[config.mk]
export PLATFORM = asap7
export DESIGN_NAME = ps2_arrow_decoder
export DESIGN_NICKNAME = d
export VERILOG_FILES = /design/src/rtl/pacman_pkg.sv /design/src/rtl/ps2_frame_rx.sv /design/src/rtl/ps2_arrow_decoder.sv
export SDC_FILE = /design/constraint.sdc
export NUM_CORES = 1
export LEC_CHECK = 0
export ABC_CLOCK_PERIOD_IN_PS = 520
export BUFFER_PORTS_ARGS = -buffer_cell BUFx4_ASAP7_75t_R
export CORE_ASPECT_RATIO = 1.75
export CORE_UTILIZATION = 65
export CORNER = BC
export CTS_CLUSTER_DIAMETER = 15
export DETAILED_ROUTE_END_ITERATION = 12
export PLACE_DENSITY_LB_ADDON = 0.1
export SLEW_MARGIN = 20
export SYNTH_ARGS = -nofsm -noshare
export SYNTH_HDL_FRONTEND = slang
export SYNTH_HIERARCHICAL = 1
export SYNTH_MINIMUM_KEEP_SIZE = 0
export SYNTH_SLANG_ARGS = --single-unit
[constraint.sdc]
# times in ps, capacitances in fF
create_clock -name CLOCK_50 -period 520 [get_ports CLOCK_50]
set_clock_uncertainty 5 [all_clocks]
set_input_delay 78 -clock CLOCK_50 [delete_from_list [all_inputs] [get_ports CLOCK_50]]
set_output_delay 78 -clock CLOCK_50 [all_outputs]
set_load 1 [all_outputs]
[src/rtl/pacman_pkg.sv]
// Shared PS/2 keyboard scan codes, direction indices and receiver state encoding.
// Pure declarations; no timing or flow-control behaviour of its own.
package pacman_pkg;

  localparam logic [7:0] SC_EXT      = 8'hE0;
  localparam logic [7:0] SC_BRK      = 8'hF0;

  localparam logic [7:0] SC_ARROW_UP = 8'h75;
  localparam logic [7:0] SC_ARROW_DN = 8'h72;
  localparam logic [7:0] SC_ARROW_LT = 8'h6B;
  localparam logic [7:0] SC_ARROW_RT = 8'h74;

  localparam logic [7:0] SC_KEY_W    = 8'h1D;
  localparam logic [7:0] SC_KEY_S    = 8'h1B;
  localparam logic [7:0] SC_KEY_A    = 8'h1C;
  localparam logic [7:0] SC_KEY_D    = 8'h23;

  // Index into held[3:0] = {up, down, left, right}
  typedef enum logic [1:0] {
    DIR_RIGHT = 2'd0,
    DIR_LEFT  = 2'd1,
    DIR_DOWN  = 2'd2,
    DIR_UP    = 2'd3
  } dir_e;

  typedef enum logic [1:0] {
    RX_IDLE,
    RX_DATA,
    RX_PARITY,
    RX_STOP
  } rx_state_e;

  typedef struct packed {
    logic hit;
    dir_e dir;
  } dir_hit_t;

  function automatic dir_hit_t dir_lookup(input logic [7:0] code, input logic ext);
    dir_hit_t r;
    r.hit = 1'b1;
    r.dir = DIR_UP;
    if (ext) begin
      case (code)
        SC_ARROW_UP: r.dir = DIR_UP;
        SC_ARROW_DN: r.dir = DIR_DOWN;
        SC_ARROW_LT: r.dir = DIR_LEFT;
        SC_ARROW_RT: r.dir = DIR_RIGHT;
        default:     r.hit = 1'b0;
      endcase
    end else begin
      case (code)
        SC_KEY_W: r.dir = DIR_UP;
        SC_KEY_S: r.dir = DIR_DOWN;
        SC_KEY_A: r.dir = DIR_LEFT;
        SC_KEY_D: r.dir = DIR_RIGHT;
        default:  r.hit = 1'b0;
      endcase
    end
    return r;
  endfunction

endpackage

[src/rtl/ps2_frame_rx.sv]
// PS/2 frame receiver: synchronizers, falling-edge detect, 11-bit frame FSM, odd parity, inter-edge timeout.
// byte_valid/frame_err one cycle after the stop-bit edge (or timeout); no backpressure, bytes are fire-and-forget.
module ps2_frame_rx
  import pacman_pkg::*;
#(
  parameter int TIMEOUT_CYCLES = 50000
) (
  input  logic       CLOCK_50,
  input  logic       reset,
  input  logic       ps2_clk,
  input  logic       ps2_dat,
  output logic [7:0] byte_dat,
  output logic       byte_valid,
  output logic       frame_err
);

  localparam int                CNT_W    = $clog2(TIMEOUT_CYCLES + 1);
  localparam logic [CNT_W-1:0]  CNT_LAST = CNT_W'(TIMEOUT_CYCLES - 1);

  logic [1:0]       clk_sync_q, dat_sync_q;
  logic             clk_prev_q;
  logic             clk_s, dat_s, fall;

  rx_state_e        state_q, state_nxt;
  logic [7:0]       shreg_q, shreg_nxt;
  logic [2:0]       idx_q, idx_nxt;
  logic             par_ok_q, par_ok_nxt;
  logic [CNT_W-1:0] cnt_q, cnt_nxt;
  logic             vld_q, vld_nxt;
  logic             err_q, err_nxt;

  always_ff @(posedge CLOCK_50) begin
    if (reset) begin
      clk_sync_q <= 2'b11;
      dat_sync_q <= 2'b11;
      clk_prev_q <= 1'b1;
    end else begin
      clk_sync_q <= {clk_sync_q[0], ps2_clk};
      dat_sync_q <= {dat_sync_q[0], ps2_dat};
      clk_prev_q <= clk_sync_q[1];
    end
  end

  assign clk_s = clk_sync_q[1];
  assign dat_s = dat_sync_q[1];
  assign fall  = clk_prev_q & ~clk_s;

  always_comb begin
    state_nxt  = state_q;
    shreg_nxt  = shreg_q;
    idx_nxt    = idx_q;
    par_ok_nxt = par_ok_q;
    cnt_nxt    = '0;
    vld_nxt    = 1'b0;
    err_nxt    = 1'b0;

    case (state_q)
      RX_IDLE: begin
        if (fall && !dat_s) begin
          state_nxt = RX_DATA;
          idx_nxt   = 3'd0;
        end
      end
      RX_DATA: begin
        if (fall) begin
          shreg_nxt = {dat_s, shreg_q[7:1]};
          if (idx_q == 3'd7) begin
            state_nxt = RX_PARITY;
          end else begin
            idx_nxt = idx_q + 3'd1;
          end
        end
      end
      RX_PARITY: begin
        if (fall) begin
          par_ok_nxt = ^{shreg_q, dat_s};
          state_nxt  = RX_STOP;
        end
      end
      RX_STOP: begin
        if (fall) begin
          vld_nxt   = dat_s & par_ok_q;
          err_nxt   = ~(dat_s & par_ok_q);
          state_nxt = RX_IDLE;
          idx_nxt   = 3'd0;
        end
      end
      default: state_nxt = RX_IDLE;
    endcase

    // Inside a frame the counter runs between edges; reaching the limit abandons the frame.
    if (state_q != RX_IDLE && !fall) begin
      if (cnt_q == CNT_LAST) begin
        state_nxt = RX_IDLE;
        idx_nxt   = 3'd0;
        err_nxt   = 1'b1;
      end else begin
        cnt_nxt = cnt_q + CNT_W'(1);
      end
    end
  end

  always_ff @(posedge CLOCK_50) begin
    if (reset) begin
      state_q  <= RX_IDLE;
      shreg_q  <= '0;
      idx_q    <= '0;
      par_ok_q <= 1'b0;
      cnt_q    <= '0;
      vld_q    <= 1'b0;
      err_q    <= 1'b0;
    end else begin
      state_q  <= state_nxt;
      shreg_q  <= shreg_nxt;
      idx_q    <= idx_nxt;
      par_ok_q <= par_ok_nxt;
      cnt_q    <= cnt_nxt;
      vld_q    <= vld_nxt;
      err_q    <= err_nxt;
    end
  end

  assign byte_dat   = shreg_q;
  assign byte_valid = vld_q;
  assign frame_err  = err_q;

endmodule

[src/rtl/ps2_arrow_decoder.sv]
// PS/2 arrow/WASD decoder: E0/F0 prefix tracking, direction pulses and held-key levels.
// Pulse/held update two cycles after the stop-bit edge; no backpressure, every byte is acted on immediately.
module ps2_arrow_decoder
  import pacman_pkg::*;
#(
  parameter int TIMEOUT_CYCLES = 50000
) (
  input  logic       CLOCK_50,
  input  logic       reset,
  input  logic       PS2_CLK,
  input  logic       PS2_DAT,
  output logic       up,
  output logic       down,
  output logic       left,
  output logic       right,
  output logic [3:0] held,
  output logic       frame_err
);

  logic [7:0] rx_byte;
  logic       rx_vld;
  logic       rx_err;

  logic       ext_q, brk_q;
  logic [3:0] pulse_q, held_q;
  dir_hit_t   lk;

  ps2_frame_rx #(
    .TIMEOUT_CYCLES(TIMEOUT_CYCLES)
  ) u_rx (
    .CLOCK_50  (CLOCK_50),
    .reset     (reset),
    .ps2_clk   (PS2_CLK),
    .ps2_dat   (PS2_DAT),
    .byte_dat  (rx_byte),
    .byte_valid(rx_vld),
    .frame_err (rx_err)
  );

  assign lk = dir_lookup(rx_byte, ext_q);

  always_ff @(posedge CLOCK_50) begin
    if (reset) begin
      ext_q   <= 1'b0;
      brk_q   <= 1'b0;
      pulse_q <= '0;
      held_q  <= '0;
    end else begin
      pulse_q <= '0;
      // A discarded frame may have been a prefix; drop it so it cannot bind to the next code.
      if (rx_err) begin
        ext_q <= 1'b0;
        brk_q <= 1'b0;
      end else if (rx_vld) begin
        if (rx_byte == SC_EXT) begin
          ext_q <= 1'b1;
        end else if (rx_byte == SC_BRK) begin
          brk_q <= 1'b1;
        end else begin
          if (lk.hit) begin
            if (brk_q) begin
              held_q[lk.dir] <= 1'b0;
            end else begin
              pulse_q[lk.dir] <= 1'b1;
              held_q[lk.dir]  <= 1'b1;
            end
          end
          ext_q <= 1'b0;
          brk_q <= 1'b0;
        end
      end
    end
  end

  assign up        = pulse_q[DIR_UP];
  assign down      = pulse_q[DIR_DOWN];
  assign left      = pulse_q[DIR_LEFT];
  assign right     = pulse_q[DIR_RIGHT];
  assign held      = held_q;
  assign frame_err = rx_err;

endmodule

# Word level (Yosys, flattened, before mapping)
# Index checks and enable logic that the tools add are counted.
[classes]
addsub = 2
order_cmp = 2
n_eq_ne = 16
mux = 30
bitwise_logic = 15
reduce_logical = 19
[ops]
columns = ["op", "count"]
rows = [
  ["$eq A8 B7 Y1 const B", 4],
  ["$eq A8 B5 Y1 const B", 3],
  ["$mux W3", 7],
  ["$add A16 B1 Y16 const B", 1],
  ["$eq A16 B16 Y1 const B", 1],
  ["$eq A8 B8 Y1 const B", 2],
  ["$mux W2", 7],
  ["$pmux W2 S3", 2],
  ["$mux W1", 10],
  ["$not A1 Y1", 10],
  ["$pmux W3 S3", 1],
  ["$reduce_xor A9 Y1", 1],
  ["$eq A8 B6 Y1 const B", 1],
  ["$pmux W2 S4", 1],
  ["$reduce_and A2 Y1", 4],
  ["$reduce_or A4 Y1", 2],
  ["$reduce_or A7 Y1", 1],
  ["$reduce_or A3 Y1", 2],
  ["$reduce_and A5 Y1", 1],
  ["$and A4 B4 Y4", 1],
  ["$eq A2 B2 Y1 const B", 2],
  ["$mux W4", 1],
  ["$not A4 Y4", 1],
  ["$or A4 B4 Y4", 1],
  ["13 further kinds", 17],
]
[totals]
reg_bits = 47
inputBits = 4
output_inout_bits = 9
elab_cells = 98

# Depth between registers and ports, before layout
# Gate-level depths: netlist of the first run.
[logic_depth]
ltp_word = 11
ltp_mapped = 9

# Hierarchy
# Netlist of the first run, hierarchy kept.
[modules_own_cells]
columns = ["mod", "instances", "cells_per_inst", "area_per_inst_um2", "seq_area_each_um2"]
rows = [
  ["ps2_frame_rx", 1, 182, 24.465, 10.789],
  ["ps2_arrow_decoder", 1, 95, 10.833, 2.916],
]

# Least setup slack after synthesis of the first run
# No wires, ideal clock.
[synth_path]
path_type = "reg-to-reg"
startpoint = "reg u_rx.shreg_q[2] (netlist: u_rx/byte_dat[2])"
endpoint = "reg held_q[0] (netlist: held[0])"
setup_ps = 10.1
arrival_ps = 214.3
required_ps = 504.9
setup_slack_ps = 290.6
path_stages_with_launch = 10
path_buffers = 2
synth_period_minus_slack_ps = 229.4
cell_sequence = "DFFHQNx1 INVx1 BUFx6f NOR2x2 AND5x1 NAND2x2 AO32x1 BUFx6f OR5x1 OA211x2"
[synth_between]
elab_chain_len = 10
word_cells_on_any_way = 29
classes_between = "order compare (2); eq/ne (10); mux (8); bitwise (5); reduce/logical (4)"
[synth_rtl]
columns = ["element", "line", "text"]
rows = [
  ["start, declared", "ps2_frame_rx.sv:25", "logic [7:0] shreg_q, shreg_nxt;"],
  ["start signal, assigned", "ps2_frame_rx.sv:114", "shreg_q <= shreg_nxt;"],
  ["$eq A8 B6 Y1, or another cell as far along", "pacman_pkg.sv:51", "case (code)"],
  ["$pmux W2 S3, on equally long branches", "pacman_pkg.sv:51, pacman_pkg.sv:43", ""],
  ["$mux W3", "pacman_pkg.sv:42", "if (ext) begin"],
  ["$lt A2 B3 Y1 (not written as such) / $ge A2 B1 Y1 (equally long branches)", "ps2_arrow_decoder.sv:62, ps2_arrow_decoder.sv:65", ""],
  ["$logic_and A1 B1 Y1 (not written as such)", "ps2_arrow_decoder.sv:62, ps2_arrow_decoder.sv:65", ""],
  ["$mux W1 (not written as such)", "ps2_arrow_decoder.sv:62, ps2_arrow_decoder.sv:65", ""],
  ["$demux W1 S2", "ps2_arrow_decoder.sv:62, ps2_arrow_decoder.sv:65", ""],
  ["$not A4 Y4 (no line)", "-", ""],
  ["$and A4 B4 Y4 (no line)", "-", ""],
  ["$mux W4", "ps2_arrow_decoder.sv:61", "if (brk_q) begin"],
  ["end signal, assigned", "ps2_arrow_decoder.sv:47", "held_q <= '0;"],
  ["end signal, assigned by index", "ps2_arrow_decoder.sv:62", "held_q[lk.dir] <= 1'b0;"],
  ["end signal, assigned by index", "ps2_arrow_decoder.sv:65", "held_q[lk.dir] <= 1'b1;"],
  ["end, declared", "ps2_arrow_decoder.sv:25", "logic [3:0] pulse_q, held_q;"],
]
# Parallel ways exist; a longest one is shown, timed or not.
# A chain may end at the register's enable or synchronous reset.

# Final worst setup path of the first run
[layout_path]
startpoint = "reg u_rx.shreg_q[2] (netlist: u_rx/byte_dat[2])"
endpoint = "reg held_q[2] (netlist: held[2])"
# Same word-level chain as after synthesis.

==> metrics, run 1 <==
final period utilization roughly 46%; worst-skew pair later-pin latency 42 ps; sequential area share after synthesis 38.83%; Ys Warns 33; top-count cell post-synth DFFHQNx1; crit-path leading delay family simple AND/OR/NAND/NOR gates; Synth async-reset ratio 0%; vias in the first global route about 2.2k; CP peak stage delay 45 ps; Yosys reg bits 47; synth top area cells DFFHQNx1 39%, INVx1 5.1%, OA211x2 5.0%, AND3x1 4.7%, AO21x1 4.7%; Crit. End Element flop; Max Cap Violations 0; Pre-antenna DRT Iters 4; final layout net count 292; Worst-path clk slew 34 ps; via count 2,366; die span in x approximately 7.6 µm; startpoint types flop; Post-Syn Area around 35 µm²; slowest cell on the critical path DFFHQNx1; Crit Path Max Fanout 9; global-route wire length before repair 966 µm; RSZ-0062 raised after global routing no; CTS Buf Count 5; wire per inst 1.646 µm; Yosys top cell by area DFFHQNx1; Yosys top cell area share 38.83%; CP cell instances INVx1, XOR2x2, AND2x2, AND4x1, AO21x1, AND4x2, OA211x2; min-delay worst type reg2reg; leak pwr 0.02517 µW; placed cell areas approximately 38 µm²; Post-DP HPWL 459.2 µm; syn avg cell area 0.1274 µm²; CTS tree built; Fillers ~290; Slew @ Worst Pin 87.58 ps; VDD IR max 0.003017 V; Highest Clock Rate 4.164 GHz; CTS Root Cell BUFx2; Rows 35; Final Hold Violating Endpoints 0; Hold-fix buffers, CTS 0; DRC 0; CTS Sinks 47; Synth Instances 277; status complete, no violations; buffers and inverters on the worst path 1; final instance area slightly below 40 µm²; GR Util All Layers between 8 and 9%; Core Area 52.05 µm²; crit path time final ~240 ps; placer congestion estimate 0.5570; Remaining Overflow, GRT 0; post_cts resized 0; final wirelength 591 µm; H-Tree Depth 2; vias per inst 6.591; Detailed Route Iter0 Violations 40; kind of critical path reg2reg; starting density of the core 67.81%; pwr/cell area about 5500 nW/µm²; top post-synthesis cells by count 47 x DFFHQNx1, 41 x INVx1, 19 x AND3x1, 19 x AO21x1, 19 x NAND2x1; Die Y approximately 12 µm; Cell variety after synth 40; Post-CTS Setup Bufs 0; Syn Nets 281; Max Buffers Root-to-Sink 2; die area approximately 89 µm²; IO Pins 13; final antenna-violating net count 0; n_diodes 0; largest net degree at the start of global routing 18; setup TNS 0 ps; Most used DFF post-synth DFFHQNx1; Max Slew Vio Count 0; Arr. time, crit path about 270 ps; P&R area growth vs syn 9.088%; share of layout cells above drive strength 1 between 20 and 30%; endpoints failing setup 0; CP required approximately 550 ps; Port-buffer cells 12; Rel. slew slack 72.63%
cell families after synthesis:
kind of cell	share of synthesized area, %
AND/OR/NAND/NOR	31.85
XOR/XNOR	5.535
buffers and inverters	7.311
flip-flops	38.83
AO/OA/AOI/OAI	16.48
worst paths after layout:
check                     startpoint            endpoint  slack, ps  cells past startpoint
hold reg to reg   u_rx/dat_sync_q[0]  u_rx/dat_sync_q[1]         29                      1
setup / recovery    u_rx/byte_dat[2]             held[2]        280                      7
setup reg to reg    u_rx/byte_dat[2]             held[2]        280                      7
hold / removal    u_rx/dat_sync_q[0]  u_rx/dat_sync_q[1]         29                      1
state kept, by name, summed over array words and instances, names as in the netlist:
register,cells
u_rx/par_ok_q,1
u_rx/byte_valid,1
u_rx/dat_sync_q,2
pulse_q,4
u_rx/idx_q,3
ext_q,1
u_rx/state_q,2
held,4
u_rx/byte_dat,8
u_rx/clk_sync_q,2
brk_q,1
u_rx/cnt_q,16
u_rx/frame_err,1
u_rx/clk_prev_q,1
cell type report:
type                       instances  area (µm²)  area share [%]
clock buffer                       6      0.4811           1.250
inverter                          42       1.852           4.809
sequential                        47       13.71           35.59
timing repair buffer              12       1.225           3.181
clock inverter                     2      0.1895          0.4922
tap                               70       2.041           5.301
multi-input combinational        180       19.01           49.38
layer usage:
layer | global-route usage [%] | routed length [µm] | share of wire [%]
M7 | 0 | 0 | 0
M6 | 0 | 0 | 0
M5 | 3.223 | 22 | 3.7
M4 | 1.747 | 25 | 4.2
M3 | 19.84 | 354 | 60
M2 | 14.51 | 188 | 32
report_power, final:
part / switching (µW) / total (µW) / internal [µW] / leakage [µW]
Combinational: 3.17 / 5.79 / 2.59 / 0.0171
Clock: 48.5 / 69.5 / 21.0 / 0.000451
Sequential: 0.623 / 137 / 136 / 0.00760
Total: 52.3 / 212 / 160 / 0.0252
placed cells by master (no fill, tap or decap), types with 3 or more instances in the layout:
cell,count
OR5x1,8
AND4x2,5
OR4x1,4
XNOR2x2,8
OR2x2,9
OA21x2,4
INVx1,41
OR3x1,8
DFFHQNx1,47
AOI21x1,5
AND3x1,19
BUFx4,12
OAI21x1,3
OA211x2,15
NOR2x1,12
NAND2x1,19
AO21x1,19
AND4x1,9
AND2x2,8
BUFx2,5
worst reg2reg max path: stages, from the launching register on:
cell      delay, ps
DFFHQNx1         45
INVx1            34
XOR2x2           36
AND2x2           14
AND4x1           28
AO21x1           23
AND4x2           29
OA211x2          19
per-stage QoR:
stage          utilization, %  cells  total power [µW]  setup slack (ps)  hold WS [ps]
2_1_floorplan               -    277             146.3             290.6         25.38
3_3_place_gp            72.69    351             147.7             284.1         25.79
3_5_place_dp            72.69    351             147.8             279.8         27.09
4_1_cts                 73.98    359             212.5             280.4         29.20
5_1_grt                 73.98    359             216.0             273.3         31.09
6_report                73.98    359             212.0             279.8         28.93
(Power assumes the default switching activity.)
==> run 2: changes to the inputs <==
- ABC_CLOCK_PERIOD_IN_PS: 520 -> 220
- CORE_UTILIZATION: 65 -> 55
- clock period: 520 -> 220 ps (I/O delays scaled with it)
==> metrics, run 2 (synthesis gave the netlist of run 1 again) <==
IO Pins 13; Rows 38; buffers and inverters on the worst path 2; commonest cells after routing, fill and taps aside 47 x DFFHQNx1, 39 x BUFx3, 34 x INVx1, 19 x NAND2x1, 19 x AND3x1; RR Endpoint held[1]; R2R setup slack 3 ps; wire per inst 1.423 µm; worst hold path startpoint reset; endpoints failing setup 0; Hold EP u_rx/clk_sync_q[0]; Max Cap Violations 0; DRC 0; kind of critical path reg2reg; startpoint types flop; n_diodes 0; CTS tree built; Max Buffers Root-to-Sink 2; via count 2,432; CP required 259 ps; die span in x just over 8 µm; CP peak stage delay 45 ps; CTS Buf Count 5; VDD IR max 0.003342 V; Rel. slew slack 78.49%; CTS Sinks 47; placed cell areas 41.20 µm²; CP cell instances INVx2, BUFx3, AND4x2, AOI21x1, AO32x1, OR5x1, OA211x2; Die Y 12.60 µm; setup TNS 0 ps; Remaining Overflow, GRT 0; Highest Clock Rate ~4.6 GHz; final worst setup slack ~2.8 ps; Worst-path clk slew 34 ps; status complete, no violations; dpl ws -2.944 ps; final wirelength 579 µm; vias per inst between 5 and 6; slowest cell on the critical path DFFHQNx1; worst-skew pair later-pin latency 44 ps; Crit. End Element flop; H-Tree Depth 2; Largest Register u_rx/cnt_q; final layout net count 334; Arr. time, crit path 256 ps; max reg flops 16; min-delay worst type in2reg; Worst R2R Start u_rx/byte_dat[0]; final period utilization 98.74%; Core Area between 60 and 70 µm²; largest net degree at the start of global routing 17; die area 101.5 µm²; placer congestion estimate between 0.5 and 0.6; Pre-antenna DRT Iters 3; vias in the first global route around 2.5k; Final Hold Violating Endpoints 0; crit path time final roughly 220 ps; Final Util 69.46%; starting density of the core 57.40%; Port-buffer cells 12; pwr/cell area 11,750 nW/µm²; Detailed Route Iter0 Violations between 60 and 70; commonest non-fill, non-tap cell in the layout DFFHQNx1; Post-DP HPWL 448.8 µm; Slew @ Worst Pin 68.83 ps; Crit Path Max Fanout 5; crit-path leading delay family compound AO/OA/AOI/OAI gates; global-route wire length before repair 1002 µm; Worst R2R Path Depth 7; share of layout cells above drive strength 1 roughly 40%; final antenna-violating net count 0; P&R area growth vs syn 21.02%; final instance area 42.72 µm²; GR Util All Layers 7.359%; leak pwr 0.03102 µW; CTS Root Cell BUFx2; Worst Hold Depth 2; Max Slew Vio Count 0
run 2: worst max path at each step:
stage	startpoint	to	cells after the start
floorplan	u_rx/byte_dat[2]	held[0]	9
global placement	u_rx/byte_dat[6]	held[1]	7
detailed placement	u_rx/byte_dat[6]	held[1]	7
CTS	u_rx/byte_dat[6]	held[1]	7
global route	u_rx/byte_dat[0]	held[1]	7
finish	u_rx/byte_dat[0]	held[1]	7
run 2: timing repair:
| item | CTS | global route |
|---|---|---|
| hold buffers | 0 | 2 |
| gates resized for setup | 0 | 4 |
| setup buffers | 0 | 7 |
| endpoints found under the setup margin | 0 | 4 |
| hold endpoints to repair | 0 | 2 |
run 2: final cells by class:
| class | instances | area, µm² |
|---|---|---|
| flip-flops and latches | 47 | 13.71 |
| multi-input cells | 180 | 19.26 |
| fillers | 375 | 18.78 |
| clock buffers | 5 | 0.3645 |
| inverters | 42 | 1.954 |
| well taps | 76 | 2.216 |
| clock inverters | 3 | 0.2916 |
| repair buffers | 54 | 4.928 |
run 2: metal layers:
layer | vias to the layer above | wire length (µm) | share of wire (%) | track usage [%]
M6 | 0 | 0 | 0 | 0
M1 | 1065 | - | - | -
M3 | 60 | 343 | 59 | 18.28
M5 | 0 | 11 | 1.9 | 2.173
M7 | - | 0 | 0 | 0
M4 | 17 | 24 | 4.1 | 2.010
M2 | 1290 | 200 | 35 | 12.67
run 2: report_power, final:
group          leakage (µW)  switching [µW]  internal, µW
Combinational        0.0230            7.96          7.38
Clock              0.000446             120          43.1
Sequential          0.00760            1.36           322
run 2: stage by stage:
step / power, µW / hold slack [ps] / instances
2_1_floorplan: 345.8 / 25.38 / 277
3_3_place_gp: 349.9 / 25.66 / 390
3_5_place_dp: 349.9 / 25.82 / 390
4_1_cts: 503.2 / 0.4303 / 398
5_1_grt: 513.0 / 6.688 / 407
6_report: 501.9 / 9.487 / 407
==> run 3: changes to the inputs <==
--- a/config.mk
+++ b/config.mk
@@ -9,2 +9,3 @@
 export BUFFER_PORTS_ARGS = -buffer_cell BUFx4_ASAP7_75t_R
+export CAP_MARGIN = 30
 export CORE_ASPECT_RATIO = 1.75
==> constraint.sdc (replaced) <==
# times in ps, capacitances in fF
create_clock -name CLOCK_50 -period 220 [get_ports CLOCK_50]
set_clock_uncertainty 5 [all_clocks]
set_input_delay 22 -clock CLOCK_50 [delete_from_list [all_inputs] [get_ports CLOCK_50]]
set_output_delay 22 -clock CLOCK_50 [all_outputs]
set_load 1 [all_outputs]
==> metrics, run 3 (synthesis gave the netlist of run 1 again) <==
status complete, no violations; Remaining Overflow, GRT 0; CTS tree built; wire per inst 1.422 µm; multi-input logic area just under 20 µm²; CP peak stage delay between 40 and 50 ps; endpoints failing setup 0; n_diodes 0; CTS Buf Count 5; commonest cells after routing, fill and taps aside 47 x DFFHQNx1, 39 x BUFx3, 34 x INVx1, 19 x NAND2x1, 19 x AND3x1; Pre-antenna DRT Iters 3; Crit Path Max Fanout 5; pwr/cell area 11,720 nW/µm²; setup TNS 0 ps; placer congestion estimate 0.5107; final wirelength 583 µm; Detailed Route Iter0 Violations between 50 and 60; leak pwr around 0.031 µW; max reg flops 16; commonest non-fill, non-tap cell in the layout DFFHQNx1; slowest cell on the critical path DFFHQNx1; Fillers 370; final antenna-violating net count 0; Rel. slew slack 78.45%; Largest Register u_rx/cnt_q; Final Hold Violating Endpoints 0; IO Pins 13; GR Util All Layers 7.380%; Slew @ Worst Pin 68.96 ps; final worst setup slack 2.936 ps; H-Tree Depth 2; Rows 38; Core Area just over 60 µm²; Die Y 12.60 µm; share of layout cells above drive strength 1 between 40% and 50%; worst hold slack around 13 ps; Post-DP HPWL ~450 µm; startpoint types flop; Highest Clock Rate 4.607 GHz; crit path time final 217.1 ps; die span in x ~8.1 µm; DRC 0; CTS Root Cell BUFx2; kind of critical path reg2reg; Arr. time, crit path 256 ps; final layout net count 337; final period utilization a little over nine tenths; via count around 2.5k; global-route wire length before repair 1004 µm; Max Slew Vio Count 0; Final Util 69.82%; crit-path leading delay family compound AO/OA/AOI/OAI gates; Port-buffer cells 12; P&R area growth vs syn 21.64%; buffers and inverters on the worst path 2; largest net degree at the start of global routing 17; Worst-path clk slew about 37 ps; starting density of the core between 50% and 60%; Crit. End Element flop; min-delay worst type in2reg; CP cell instances INVx2, BUFx3, AND4x2, AOI21x1, AO32x1, OR5x1, OA211x2; Max Cap Violations 0; vias in the first global route roughly 2.5k; worst-skew pair later-pin latency ~44 ps; VDD IR max 0.003353 V; dpl ws -2.944 ps; CTS Sinks 47; Max Buffers Root-to-Sink 2; Sequential Area 13.71 µm²; vias per inst 6.005; die area approximately 100 µm²; CP required about 260 ps
[run 3: cell types whose count changed in the layout (fill, tap and decap cells not counted)]
| cell | previous run | this run |
|---|---|---|
| BUFx2 | 7 | 10 |
[run 3: worst paths after layout]
kind,from,to,slack [ps],depth (start not counted)
worst max-delay path,u_rx/byte_dat[0],held[1],3,7
worst min-delay path,reset,ext_q,13,4
worst max register to register,u_rx/byte_dat[0],held[1],3,7
worst min register to register,u_rx/clk_sync_q[0],u_rx/clk_sync_q[1],27,1
[run 3: layout make-up]
type,count,share of cell area (%)
multi-input cells,180,44.86
flip-flops and latches,47,31.92
clock inverters,3,0.6791
clock buffers,5,0.8489
inverters,42,4.550
repair buffers,57,11.99
well taps,76,5.161
[run 3: stage by stage]
step / instances / power (µW) / cell area, µm²
final: 410 / 503.2 / 42.94
after global routing: 410 / 514.2 / 42.94
after CTS: 402 / 504.8 / 42.15
after detailed placement: 390 / 349.9 / 41.20
after global placement: 390 / 349.9 / 41.20
after floorplan: 277 / 345.8 / 35.55
[run 3: report_power, final]
| group | total [µW] | switching (µW) | internal, µW |
|---|---|---|---|
| clock network | 164 | 120 | 43.1 |
| registers | 323 | 1.36 | 322 |
| logic | 16.5 | 8.21 | 8.26 |
[run 3: metal layers]
layer	routed length, µm	part of all wire [%]	vias to the layer above	GRT usage (%)
M1	-	-	1071	-
M2	199	34	1303	12.67
M3	347	60	71	18.37
M4	24	4.1	17	2.010
M5	10	1.7	0	2.173
M6	0	0	0	0
M7	0	0	-	0
[run 3: worst min-delay path: stages]
cell and delay, ps:
BUFx2 10, BUFx4 20, NOR2x1 11, AND3x1 12
[run 3: repair_timing]
action | CTS | global route
endpoints found under the setup margin | 0 | 4
gates resized for setup | 0 | 4
setup buffers | 0 | 7
endpoints found under the hold margin | 2 | 2
hold buffers | 4 | 1
